### config.mk
export PLATFORM = ihp-sg13g2
export DESIGN_NAME = mlp_train_sequencer_flat
export DESIGN_NICKNAME = d
export VERILOG_FILES = /design/src/rtl/mlp_train_sequencer_if.sv /design/src/rtl/mlp_train_sequencer.sv /design/src/flat_wrapper.sv
export SDC_FILE = /design/constraint.sdc
export NUM_CORES = 1
export LEC_CHECK = 0
export BUFFER_PORTS_ARGS = -buffer_cell sg13g2_buf_2
export CAP_MARGIN = 20
export CORE_MARGIN = 20
export CORE_UTILIZATION = 60
export CTS_CLUSTER_DIAMETER = 60
export DETAILED_ROUTE_END_ITERATION = 6
export GPL_TIMING_DRIVEN = 1
export PLACE_DENSITY_LB_ADDON = 0.12
export SLEW_MARGIN = 40
export SYNTH_ARGS = -nofsm -noshare
export SYNTH_HDL_FRONTEND = slang
export SYNTH_SLANG_ARGS = --single-unit
### constraint.sdc
create_clock -name clk -period 5 [get_ports clk]
set_clock_uncertainty 0.05 [all_clocks]
set_input_delay 0.75 -clock clk [delete_from_list [all_inputs] [get_ports clk]]
set_output_delay 0.75 -clock clk [all_outputs]
set_load 0.05 [all_outputs]
### src/rtl/mlp_train_sequencer_if.sv
`default_nettype none
// ============================================================================
// mlp_train_sequencer_if : host load/start port and MLP sample-side port
// Revision: 1.0
// ============================================================================
interface mlp_train_sequencer_if #(
  parameter int INPUTS  = 2,
  parameter int OUTPUTS = 1,
  parameter int DEPTH   = 8,
  parameter int WIDTH   = 16
);
  localparam int IW = $clog2(DEPTH);
  localparam int NW = $clog2(DEPTH + 1);

  logic                              load_valid;
  logic                              load_ready;
  logic [IW-1:0]                     load_index;
  logic [INPUTS-1:0][WIDTH-1:0]      load_values;
  logic [OUTPUTS-1:0][WIDTH-1:0]     load_expected;
  logic [NW-1:0]                     num_samples;
  logic [15:0]                       num_epochs;
  logic                              train_mode;
  logic                              start;
  logic                              busy;
  logic                              done;
  logic [INPUTS-1:0][WIDTH-1:0]      mlp_values;
  logic [OUTPUTS-1:0][WIDTH-1:0]     mlp_expected;
  logic                              mlp_training;
  logic [OUTPUTS-1:0][WIDTH-1:0]     mlp_prediction;
  logic                              result_valid;
  logic [IW-1:0]                     result_index;
  logic [OUTPUTS-1:0][WIDTH-1:0]     result_prediction;
  logic [15:0]                       epoch_count;
  logic [WIDTH-1:0]                  epoch_error;
  logic                              epoch_error_valid;

  modport slave (
    input  load_valid, load_index, load_values, load_expected,
           num_samples, num_epochs, train_mode, start, mlp_prediction,
    output load_ready, busy, done, mlp_values, mlp_expected, mlp_training,
           result_valid, result_index, result_prediction,
           epoch_count, epoch_error, epoch_error_valid
  );

  modport master (
    output load_valid, load_index, load_values, load_expected,
           num_samples, num_epochs, train_mode, start, mlp_prediction,
    input  load_ready, busy, done, mlp_values, mlp_expected, mlp_training,
           result_valid, result_index, result_prediction,
           epoch_count, epoch_error, epoch_error_valid
  );
endinterface
`default_nettype wire

### src/rtl/mlp_train_sequencer.sv
`default_nettype none
// ============================================================================
// mlp_train_sequencer : dataset store and epoch sequencer for an MLP sample port
// Revision: 1.0
// ============================================================================
module mlp_train_sequencer #(
  parameter int INPUTS        = 2,
  parameter int OUTPUTS       = 1,
  parameter int DEPTH         = 8,
  parameter int SETTLE_CYCLES = 2,
  parameter int WIDTH         = 16
) (
  input wire clk,
  input wire rst,
  mlp_train_sequencer_if.slave bus
);
  localparam int IW = $clog2(DEPTH);
  localparam int NW = $clog2(DEPTH + 1);
  localparam int SW = $clog2(SETTLE_CYCLES + 1);
  localparam logic [WIDTH-1:0] SFP_MAX = {1'b0, {(WIDTH-1){1'b1}}};
  localparam logic [WIDTH-1:0] SFP_MIN = {1'b1, {(WIDTH-1){1'b0}}};

  typedef enum logic [2:0] {
    S_IDLE    = 3'd0,
    S_APPLY   = 3'd1,
    S_CAPTURE = 3'd2,
    S_UPDATE  = 3'd3,
    S_DONE    = 3'd4
  } state_t;

  state_t state, state_next;

  logic [INPUTS-1:0][WIDTH-1:0]  mem_values   [DEPTH];
  logic [OUTPUTS-1:0][WIDTH-1:0] mem_expected [DEPTH];

  logic [IW-1:0]    idx;
  logic [SW-1:0]    settle_cnt;
  logic [NW-1:0]    run_samples;
  logic [15:0]      run_epochs;
  logic             run_train;
  logic [WIDTH-1:0] acc;
  logic [WIDTH-1:0] acc_next;
  logic             index_ok;
  logic             start_ok;
  logic             empty_run;
  logic             last_sample;
  logic             last_epoch;
  logic             settle_end;

  function automatic logic [WIDTH-1:0] sfp_sat(input logic [WIDTH:0] x);
    if (x[WIDTH] != x[WIDTH-1]) return x[WIDTH] ? SFP_MIN : SFP_MAX;
    return x[WIDTH-1:0];
  endfunction

  function automatic logic [WIDTH-1:0] sfp_add(input logic [WIDTH-1:0] a, input logic [WIDTH-1:0] b);
    return sfp_sat({a[WIDTH-1], a} + {b[WIDTH-1], b});
  endfunction

  function automatic logic [WIDTH-1:0] sfp_sub(input logic [WIDTH-1:0] a, input logic [WIDTH-1:0] b);
    return sfp_sat({a[WIDTH-1], a} - {b[WIDTH-1], b});
  endfunction

  function automatic logic [WIDTH-1:0] sfp_abs(input logic [WIDTH-1:0] a);
    if (a == SFP_MIN) return SFP_MAX;
    return a[WIDTH-1] ? (~a + WIDTH'(1)) : a;
  endfunction

  // Out-of-range writes can only occur when DEPTH leaves unused index codes.
  generate
    if ((1 << IW) == DEPTH) begin : g_index_full
      assign index_ok = 1'b1;
    end else begin : g_index_range
      assign index_ok = (int'(bus.load_index) < DEPTH);
    end
  endgenerate

  assign start_ok    = (state == S_IDLE) && bus.start;
  assign empty_run   = (bus.num_samples == '0) || (bus.num_epochs == 16'd0);
  assign last_sample = ((NW'(idx) + NW'(1)) == run_samples);
  assign last_epoch  = ((bus.epoch_count + 16'd1) == run_epochs);
  assign settle_end  = (settle_cnt == SW'(SETTLE_CYCLES - 1));

  always_comb begin
    acc_next = acc;
    for (int o = 0; o < OUTPUTS; o++) begin
      acc_next = sfp_add(acc_next,
                         sfp_abs(sfp_sub(mem_expected[idx][o], bus.mlp_prediction[o])));
    end
  end

  always_ff @(posedge clk or posedge rst) begin
    if (rst) state <= S_IDLE;
    else     state <= state_next;
  end

  always_comb begin
    state_next = state;
    case (state)
      S_IDLE:    if (start_ok) state_next = empty_run ? S_DONE : S_APPLY;
      S_APPLY:   if (settle_end) state_next = S_CAPTURE;
      S_CAPTURE: state_next = S_UPDATE;
      S_UPDATE:  state_next = (last_sample && last_epoch) ? S_DONE : S_APPLY;
      S_DONE:    state_next = S_IDLE;
      default:   state_next = S_IDLE;
    endcase
  end

  // Dataset storage keeps its contents across reset.
  always_ff @(posedge clk) begin
    if (bus.load_valid && bus.load_ready && index_ok) begin
      mem_values[bus.load_index]   <= bus.load_values;
      mem_expected[bus.load_index] <= bus.load_expected;
    end
  end

  always_ff @(posedge clk or posedge rst) begin
    if (rst) begin
      idx                   <= '0;
      settle_cnt            <= '0;
      run_samples           <= '0;
      run_epochs            <= '0;
      run_train             <= 1'b0;
      acc                   <= '0;
      bus.load_ready        <= 1'b0;
      bus.busy              <= 1'b0;
      bus.done              <= 1'b0;
      bus.mlp_values        <= '0;
      bus.mlp_expected      <= '0;
      bus.mlp_training      <= 1'b0;
      bus.result_valid      <= 1'b0;
      bus.result_index      <= '0;
      bus.result_prediction <= '0;
      bus.epoch_count       <= '0;
      bus.epoch_error       <= '0;
      bus.epoch_error_valid <= 1'b0;
    end else begin
      bus.load_ready        <= (state_next == S_IDLE);
      bus.busy              <= (state_next != S_IDLE);
      bus.done              <= 1'b0;
      bus.mlp_training      <= 1'b0;
      bus.result_valid      <= 1'b0;
      bus.epoch_error_valid <= 1'b0;
      case (state)
        S_IDLE: begin
          if (start_ok) begin
            run_samples     <= bus.num_samples;
            run_epochs      <= bus.num_epochs;
            run_train       <= bus.train_mode;
            bus.epoch_count <= '0;
            acc             <= '0;
            idx             <= '0;
            settle_cnt      <= '0;
          end
        end
        S_APPLY: begin
          bus.mlp_values   <= mem_values[idx];
          bus.mlp_expected <= mem_expected[idx];
          settle_cnt       <= settle_end ? '0 : settle_cnt + SW'(1);
        end
        S_CAPTURE: begin
          bus.result_prediction <= bus.mlp_prediction;
          bus.result_index      <= idx;
          bus.result_valid      <= 1'b1;
          acc                   <= acc_next;
        end
        S_UPDATE: begin
          bus.mlp_training <= run_train;
          if (last_sample) begin
            bus.epoch_error       <= acc;
            bus.epoch_error_valid <= 1'b1;
            bus.epoch_count       <= bus.epoch_count + 16'd1;
            acc                   <= '0;
            idx                   <= '0;
          end else begin
            idx <= idx + IW'(1);
          end
        end
        S_DONE:  bus.done <= 1'b1;
        default: ;
      endcase
    end
  end
endmodule
`default_nettype wire
### src/flat_wrapper.sv
// flat-port wrapper written by rule: the top's interface ports become plain ports
module mlp_train_sequencer_flat 
#(
  parameter int INPUTS        = 2,
  parameter int OUTPUTS       = 1,
  parameter int DEPTH         = 8,
  parameter int SETTLE_CYCLES = 2,
  parameter int WIDTH         = 16
)
  (clk, rst, bus_load_valid, bus_load_index, bus_load_values, bus_load_expected, bus_num_samples, bus_num_epochs, bus_train_mode, bus_start, bus_mlp_prediction, bus_load_ready, bus_busy, bus_done, bus_mlp_values, bus_mlp_expected, bus_mlp_training, bus_result_valid, bus_result_index, bus_result_prediction, bus_epoch_count, bus_epoch_error, bus_epoch_error_valid);
  mlp_train_sequencer_if #(.INPUTS(INPUTS), .OUTPUTS(OUTPUTS), .DEPTH(DEPTH), .WIDTH(WIDTH)) bus_i ();
  input wire clk;
  input wire rst;
  input wire logic [$bits(bus_i.load_valid)-1:0] bus_load_valid;
  input wire logic [$bits(bus_i.load_index)-1:0] bus_load_index;
  input wire logic [$bits(bus_i.load_values)-1:0] bus_load_values;
  input wire logic [$bits(bus_i.load_expected)-1:0] bus_load_expected;
  input wire logic [$bits(bus_i.num_samples)-1:0] bus_num_samples;
  input wire logic [$bits(bus_i.num_epochs)-1:0] bus_num_epochs;
  input wire logic [$bits(bus_i.train_mode)-1:0] bus_train_mode;
  input wire logic [$bits(bus_i.start)-1:0] bus_start;
  input wire logic [$bits(bus_i.mlp_prediction)-1:0] bus_mlp_prediction;
  output wire logic [$bits(bus_i.load_ready)-1:0] bus_load_ready;
  output wire logic [$bits(bus_i.busy)-1:0] bus_busy;
  output wire logic [$bits(bus_i.done)-1:0] bus_done;
  output wire logic [$bits(bus_i.mlp_values)-1:0] bus_mlp_values;
  output wire logic [$bits(bus_i.mlp_expected)-1:0] bus_mlp_expected;
  output wire logic [$bits(bus_i.mlp_training)-1:0] bus_mlp_training;
  output wire logic [$bits(bus_i.result_valid)-1:0] bus_result_valid;
  output wire logic [$bits(bus_i.result_index)-1:0] bus_result_index;
  output wire logic [$bits(bus_i.result_prediction)-1:0] bus_result_prediction;
  output wire logic [$bits(bus_i.epoch_count)-1:0] bus_epoch_count;
  output wire logic [$bits(bus_i.epoch_error)-1:0] bus_epoch_error;
  output wire logic [$bits(bus_i.epoch_error_valid)-1:0] bus_epoch_error_valid;
  assign bus_i.load_valid = bus_load_valid;
  assign bus_i.load_index = bus_load_index;
  assign bus_i.load_values = bus_load_values;
  assign bus_i.load_expected = bus_load_expected;
  assign bus_i.num_samples = bus_num_samples;
  assign bus_i.num_epochs = bus_num_epochs;
  assign bus_i.train_mode = bus_train_mode;
  assign bus_i.start = bus_start;
  assign bus_i.mlp_prediction = bus_mlp_prediction;
  assign bus_load_ready = bus_i.load_ready;
  assign bus_busy = bus_i.busy;
  assign bus_done = bus_i.done;
  assign bus_mlp_values = bus_i.mlp_values;
  assign bus_mlp_expected = bus_i.mlp_expected;
  assign bus_mlp_training = bus_i.mlp_training;
  assign bus_result_valid = bus_i.result_valid;
  assign bus_result_index = bus_i.result_index;
  assign bus_result_prediction = bus_i.result_prediction;
  assign bus_epoch_count = bus_i.epoch_count;
  assign bus_epoch_error = bus_i.epoch_error;
  assign bus_epoch_error_valid = bus_i.epoch_error_valid;
  mlp_train_sequencer #(.INPUTS(INPUTS), .OUTPUTS(OUTPUTS), .DEPTH(DEPTH), .SETTLE_CYCLES(SETTLE_CYCLES), .WIDTH(WIDTH)) u_core (.clk(clk), .rst(rst), .bus(bus_i));
endmodule
After elaboration in Yosys (flattened, before gate mapping)
Memory sizes are Yosys's and may differ from the RTL's. A register that Yosys moved wholly into a read port is not among the register bits. Cells that the tools add are included. W data, S select, Z words.

Add/subtract/negate cells: 7. Eq/ne operators: 12. Mux-type cells: 35. Bitwise operators: 1. Reductions and logical operators: 18.

Operator list (number): $mux W16 (12); $pmux W16 S3 (1); $add A16 B1 Y16 const B (2); $pmux W16 S2 (1); $mux W3 (6); $add A16 B16 Y17 (1); $sub A16 B16 Y17 (1); $eq A16 B16 Y1 (1); $eq A16 B16 Y1 const B (1); $logic_not A16 Y1 (1); $not A16 Y16 (1); $pmux W3 S4 (1); $mux W1 (10); $reduce_and A2 Y1 (4); $eq A3 B2 Y1 const B (2); $logic_not A3 Y1 (2); $pmux W3 S2 (1); $reduce_and A3 Y1 (2); $reduce_bool A3 Y1 (2); $add A3 B1 Y4 const B (1); $eq A4 B4 Y1 (1); $logic_not A4 Y1 (1); $mux W2 (2); $ne A2 B1 Y1 const B (2); other kinds (10) (14).

Flip-flop bits (word level): 118. Memory bits (writable): 384. Bits of input ports: 92. Output and inout port bits: 105. Logic and storage cells: 93. Memories kept: 2.

Memories: u_core.mem_values (depth 8, bits a word 32, rd ports 1, clocked after memory_dff 1, wr ports 1, line mlp_train_sequencer.sv:33) `logic [INPUTS-1:0][WIDTH-1:0] mem_values [DEPTH];`; u_core.mem_expected (depth 8, bits a word 16, rd ports 1, clocked after memory_dff 0, wr ports 1, line mlp_train_sequencer.sv:34) `logic [OUTPUTS-1:0][WIDTH-1:0] mem_expected [DEPTH];`.

Depth between registers and ports, before layout
An unclocked memory read counts as a cell.

Depth in word-level cells: 14. Depth in mapped cells: 33. Mapped depth without buffers: 20.

Worst setup path before layout
Ideal clock, no wire load.

Path kind: input-to-reg. Start point: input bus_mlp_prediction[0]. End point: register u_core.acc[8]. Library setup time: 127 ps. Data arrival time: 3747 ps. Slack: 1076 ps. Stages: 28. Cell sequence: buf_1 inv_1 o21ai_1 a221oi_1 buf_4 or2_1 xnor2_1 and3_1 buf_4 and4_1 buf_4 o21ai_1 a21oi_2 nand4_1 and2_1 buf_4 o21ai_1 buf_4 nor3_2 nor4_2 a21oi_2 o21ai_1 buf_2 nand3_1 a21o_1 buf_4 buf_16 o21ai_1.

Longest elaborated chain between the ends: 13. Elaborated cells between the ends (all ways): 19. Those cells by class: add/sub (3); eq/ne (3); mux (12); bitwise (1).

Ends and longest elaborated chain: from (decl) (line flat_wrapper.sv:22) `input wire logic [$bits(bus_i.mlp_prediction)-1:0] bus_mlp_prediction;`; $sub A16 B16 Y17 (*) (line mlp_train_sequencer.sv:60) `return sfp_sat({a[WIDTH-1], a} - {b[WIDTH-1], b});`; $mux W16 or $ne A1 B1 Y1 (tied branches) (line mlp_train_sequencer.sv:51) `if (x[WIDTH] != x[WIDTH-1]) return x[WIDTH] ? SFP_MIN : SFP_MAX;`; $mux W16 or $mux W1 (tied branches) (line mlp_train_sequencer.sv:51); $mux W16 (*) (line mlp_train_sequencer.sv:52) `return x[WIDTH-1:0];`; $not A16 Y16 (line mlp_train_sequencer.sv:65) `return a[WIDTH-1] ? (~a + WIDTH'(1)) : a;`; $add A16 B1 Y16 (line mlp_train_sequencer.sv:65); $mux W16 (line mlp_train_sequencer.sv:65); $mux W16 (*) (line mlp_train_sequencer.sv:65); $add A16 B16 Y17 (*) (line mlp_train_sequencer.sv:56) `return sfp_sat({a[WIDTH-1], a} + {b[WIDTH-1], b});`; $mux W16 or $ne A1 B1 Y1 (tied branches) (line mlp_train_sequencer.sv:51); $mux W16 or $mux W1 (tied branches) (line mlp_train_sequencer.sv:51); $mux W16 (*) (line mlp_train_sequencer.sv:52); $pmux W16 S3 (*) (line mlp_train_sequencer.sv:143) `case (state)`; to (signal assigned) (line mlp_train_sequencer.sv:164) `acc <= acc_next;`; to (decl) (line mlp_train_sequencer.sv:41) `logic [WIDTH-1:0] acc;`.

Every way passes the cells marked *; elsewhere a longest branch is shown, timed or not. The select of a mux whose other input is x is not followed. A chain may end at the register's enable or synchronous reset.

Worst setup path in the final report
Start point: register u_core.idx[0]. End point: register u_core.acc[8].

Longest elaborated chain between the ends: 14. Elaborated cells between the ends (all ways): 24. Those cells by class: add/sub (4); eq/ne (5); mux (12); bitwise (1); reduce/logical (1); memory (1).

Ends and longest elaborated chain: from (decl) (line mlp_train_sequencer.sv:36) `logic [IW-1:0] idx;`; from (signal assigned) (line mlp_train_sequencer.sv:175) `idx <= idx + IW'(1);`; $mem_v2 Z8 W16; $sub A16 B16 Y17 (line mlp_train_sequencer.sv:60); $mux W16 or $ne A1 B1 Y1 (tied branches) (line mlp_train_sequencer.sv:51); $mux W16 or $mux W1 (tied branches) (line mlp_train_sequencer.sv:51); $mux W16 (line mlp_train_sequencer.sv:52); $not A16 Y16 (line mlp_train_sequencer.sv:65); $add A16 B1 Y16 (line mlp_train_sequencer.sv:65); $mux W16 (2 in series) (line mlp_train_sequencer.sv:65); $add A16 B16 Y17 (line mlp_train_sequencer.sv:56); $mux W16 or $ne A1 B1 Y1 (tied branches) (line mlp_train_sequencer.sv:51); $mux W16 or $mux W1 (tied branches) (line mlp_train_sequencer.sv:51); $mux W16 (line mlp_train_sequencer.sv:52); $pmux W16 S3 (line mlp_train_sequencer.sv:143).

Several ways; a longest one is shown, not always the timed one. The select of a mux whose other input is x is not followed.

==> insert_results.sql <==
INSERT INTO impl_metrics (metric_group, metric, value, unit) VALUES
('synthesis', 'synth-warning-count', '1', ''),
('sta', 'report.final.hold_viol_count', '0', ''),
('cts', 'clk_pin_slew_worst_paths', '20', 'ps'),
('layout', 'num_antenna_cells', '0', ''),
('sta', 'max_slew_margin', '79.1', '%'),
('synthesis', 'synth-seq-area-share', '52.7', '%'),
('placed_design', 'place.gp.congestion', '0.540', ''),
('sta', 'fmax', '213', 'MHz'),
('min_path', 'hp-class', 'reg2reg', ''),
('layout', 'layout-drive-gt1-share', '11.4', '%'),
('power', 'total_leakage_power', '1910', 'nW'),
('sta', 'rsz0062_at_grt', 'yes', ''),
('floorplanning', 'dieHeight', '328', 'um'),
('outcome', 'failing_checks', 'max-fanout violations', ''),
('layout', 'synthToLayoutAreaGrowth', '16.8', '%'),
('cts', 'clk_latency', '320', 'ps'),
('synthesis', 'number_of_cells_produced_by_synthesis', '2368', ''),
('routing', 'avgViaCountPerCell', '6.36', ''),
('global_route', 'grt_max_degree', '17', ''),
('routing', 'vias', '18965', ''),
('routing', 'totalWireLength', '92600', 'um'),
('sta', 'whs', '219', 'ps'),
('critical_path', 'critPathTopFamily', 'compound AO/OA/AOI/OAI gates', ''),
('floorplanning', 'die_width', '328', 'um'),
('layout', 'multi_input_area', '20800', 'um^2'),
('synthesis', 'synth_area_leaders', 'sg13g2_dfrbpq_1 53%, sg13g2_mux2_1 17%, sg13g2_mux4_1 6.9%', ''),
('critical_path', 'crit_chain', 'buf_2 -> mux2_1 -> mux4_1 -> xor2_1 -> a221oi_1 -> buf_1 -> or2_1 -> xnor2_1 -> and3_2 -> and4_1 -> o21ai_1 -> a21oi_2 -> and3_2 -> buf_1 -> a21oi_1 -> nand2_1 -> nand2_1 -> a221oi_1 -> a21oi_2 -> o21ai_1 -> nand3_1 -> a21o_1 -> buf_1 -> o21ai_1', ''),
('cts', 'post_cts_hold_buffer_count', '0', ''),
('routing', 'drc', '0', ''),
('critical_path', 'rr_endpoint', 'u_core.acc[8]', ''),
('sta', 'fin_tns_setup', '0', 'ps'),
('synthesis', 'postSynthAreaPerCell', '21.0', 'um^2'),
('synthesis', 'synth_top_cell_area_share', '52.7', '%'),
('critical_path', 'end_kind', 'register', ''),
('cts', 'cts_num_sinks', '534', ''),
('critical_path', 'rrSetupSlack', '290', 'ps'),
('global_route', 'via_count_of_the_first_global_routing_pass', '19449', ''),
('placed_design', 'hpwl', '70400', 'um'),
('sta', 'max_fanout_violation_count', '1', ''),
('placed_design', 'place_area', '53200', 'um^2'),
('run', 'cap_viol_max_count', '0', ''),
('synthesis', 'yosysUniqueCellTypes', '38', ''),
('global_route', 'grt_overflow_total', '0', ''),
('placed_design', 'dp.cells', '2842', ''),
('layout', 'stdcell_area', '58000', 'um^2'),
('floorplanning', 'design.portCount', '197', ''),
('critical_path', 'worst_setup_path_start_kind', 'register', ''),
('sta', 'finalSetupViolCount', '0', ''),
('outcome', 'status', 'complete, but fails checks', ''),
('min_path', 'min_to', 'u_core.settle_cnt[1]', ''),
('critical_path', 'regToRegStartpoint', 'u_core.idx[0]', ''),
('min_path', 'min_from', 'u_core.settle_cnt[1]', ''),
('power', 'power_density', '348', 'nW/um^2'),
('synthesis', 'syn-cell-area', '49700', 'um^2'),
('global_route', 'grt_pass1_wl', '140000', 'um'),
('sta', 'postLayoutSetupSlackWorst', '295', 'ps'),
('min_path', 'whs_path_depth', '1', ''),
('placed_design', 'port_buffers', '196', ''),
('sta', 'min_period_over_period', '94.1', '%'),
('routing', 'drt_first_pass_iters', '5', ''),
('critical_path', 'cp_required', '5140', 'ps'),
('synthesis', 'yosysMostFrequentCell', 'sg13g2_dfrbpq_1', ''),
('critical_path', 'timing.critical_path.slowest_stage_cell', 'sg13g2_mux4_1', ''),
('cts', 'clock_tree.root_cell', 'sg13g2_buf_16', ''),
('floorplanning', 'overall_die_area', '107000', 'um^2'),
('routing', 'avgRoutedWirePerCell', '31.1', 'um'),
('critical_path', 'critical_path.max_stage_delay', '310', 'ps'),
('layout', 'finish.cell_count_without_fillers', '2983', ''),
('placed_design', 'preCtsSetupSlack', '-31.4', 'ps'),
('layout', 'fillerInstances', '3374', ''),
('sta', 'tightestPinTransition', '524', 'ps');
layout make-up:
type                    count  share of cell area (%)
repair buffers            414                    5.95
multi-input cells        1492                    35.8
tie cells                 384                    4.80
inverters                  46                   0.435
clock buffers             101                    7.82
flip-flops and latches    534                    45.1
clock inverters            12                   0.128
flip-flops by register name, indices dropped and copies added (netlist names):
| register | flops |
|---|---|
| u_core.mem_values | 256 |
| u_core.mem_expected | 128 |
| u_core.bus.mlp_values | 32 |
| u_core.acc | 16 |
| u_core.bus.epoch_count | 16 |
| u_core.bus.epoch_error | 16 |
| u_core.bus.mlp_expected | 16 |
| u_core.bus.result_prediction | 16 |
| u_core.run_epochs | 16 |
| u_core.run_samples | 4 |
| u_core.bus.result_index | 3 |
| u_core.idx | 3 |
| u_core.state | 3 |
| u_core.settle_cnt | 2 |
| u_core.bus.busy | 1 |
| u_core.bus.done | 1 |
| u_core.bus.epoch_error_valid | 1 |
| u_core.bus.load_ready | 1 |
| u_core.bus.mlp_training | 1 |
| u_core.bus.result_valid | 1 |
| u_core.run_train | 1 |
layer usage:
| metal | track usage (%) | vias up |
|---|---|---|
| Metal5 | 0 | - |
| Metal4 | 0.191 | 4 |
| Metal3 | 17.4 | 461 |
| Metal2 | 27.2 | 8832 |
| Metal1 | - | 9668 |
cell families after synthesis:
| family | after synthesis | synth area share (%) |
|---|---|---|
| muxes | 555 | 23.9 |
| and+or+nand+nor | 545 | 9.56 |
| buffers and inverters | 341 | 5.60 |
| xor gates and xnor gates | 53 | 1.55 |
| DFF | 534 | 52.7 |
| AOI/OAI and AO/OA | 339 | 6.73 |
| other | 1 | 0.0146 |
cells in the final DEF (no fill, tap or decap), drive strengths merged:
| master | n |
|---|---|
| dfrbpq | 534 |
| buf | 515 |
| mux2 | 465 |
| tiehi | 384 |
| o21ai | 173 |
| nand2 | 162 |
| nor2 | 101 |
| a21oi | 91 |
| mux4 | 90 |
| and2 | 72 |
| inv | 58 |
| nor3 | 41 |
| xnor2 | 39 |
| nand3 | 36 |
| a22oi | 29 |
| nand2b | 29 |
| nand4 | 27 |
| a21o | 25 |
| a221oi | 21 |
| nor4 | 21 |
| or2 | 15 |
| xor2 | 14 |
| and3 | 13 |
| nor2b | 11 |
| or4 | 6 |
| nand3b | 5 |
| or3 | 3 |
| and4 | 3 |
power breakdown:
part	switching (mW)	internal (mW)	total (mW)
sequential	0.689	8.37	9.06
clock	1.34	2.91	4.25
combinational	3.68	3.19	6.88
total	5.71	14.5	20.2
how the worst max path moves through the flow:
| stage | start | end | slack [ps] | cells after the start |
|---|---|---|---|---|
| 2_1_floorplan | bus_mlp_prediction[0] | u_core.acc[8] | 1080 | 28 |
| 3_3_place_gp | u_core.idx[0] | u_core.acc[8] | 240 | 22 |
| 3_5_place_dp | u_core.idx[0] | u_core.acc[8] | -30 | 22 |
| 4_1_cts | u_core.idx[0] | u_core.acc[8] | 8 | 23 |
| 5_1_grt | u_core.idx[0] | u_core.acc[8] | -40 | 27 |
| 6_report | u_core.idx[0] | u_core.acc[8] | 290 | 24 |
timing repair:
item / in CTS / in global routing
pin swaps: 1 / 10
resized for setup: 1 / 11
setup buffers: 2 / 26
setup endpoints to repair: 8 / 16
(Power assumes the default switching activity.)
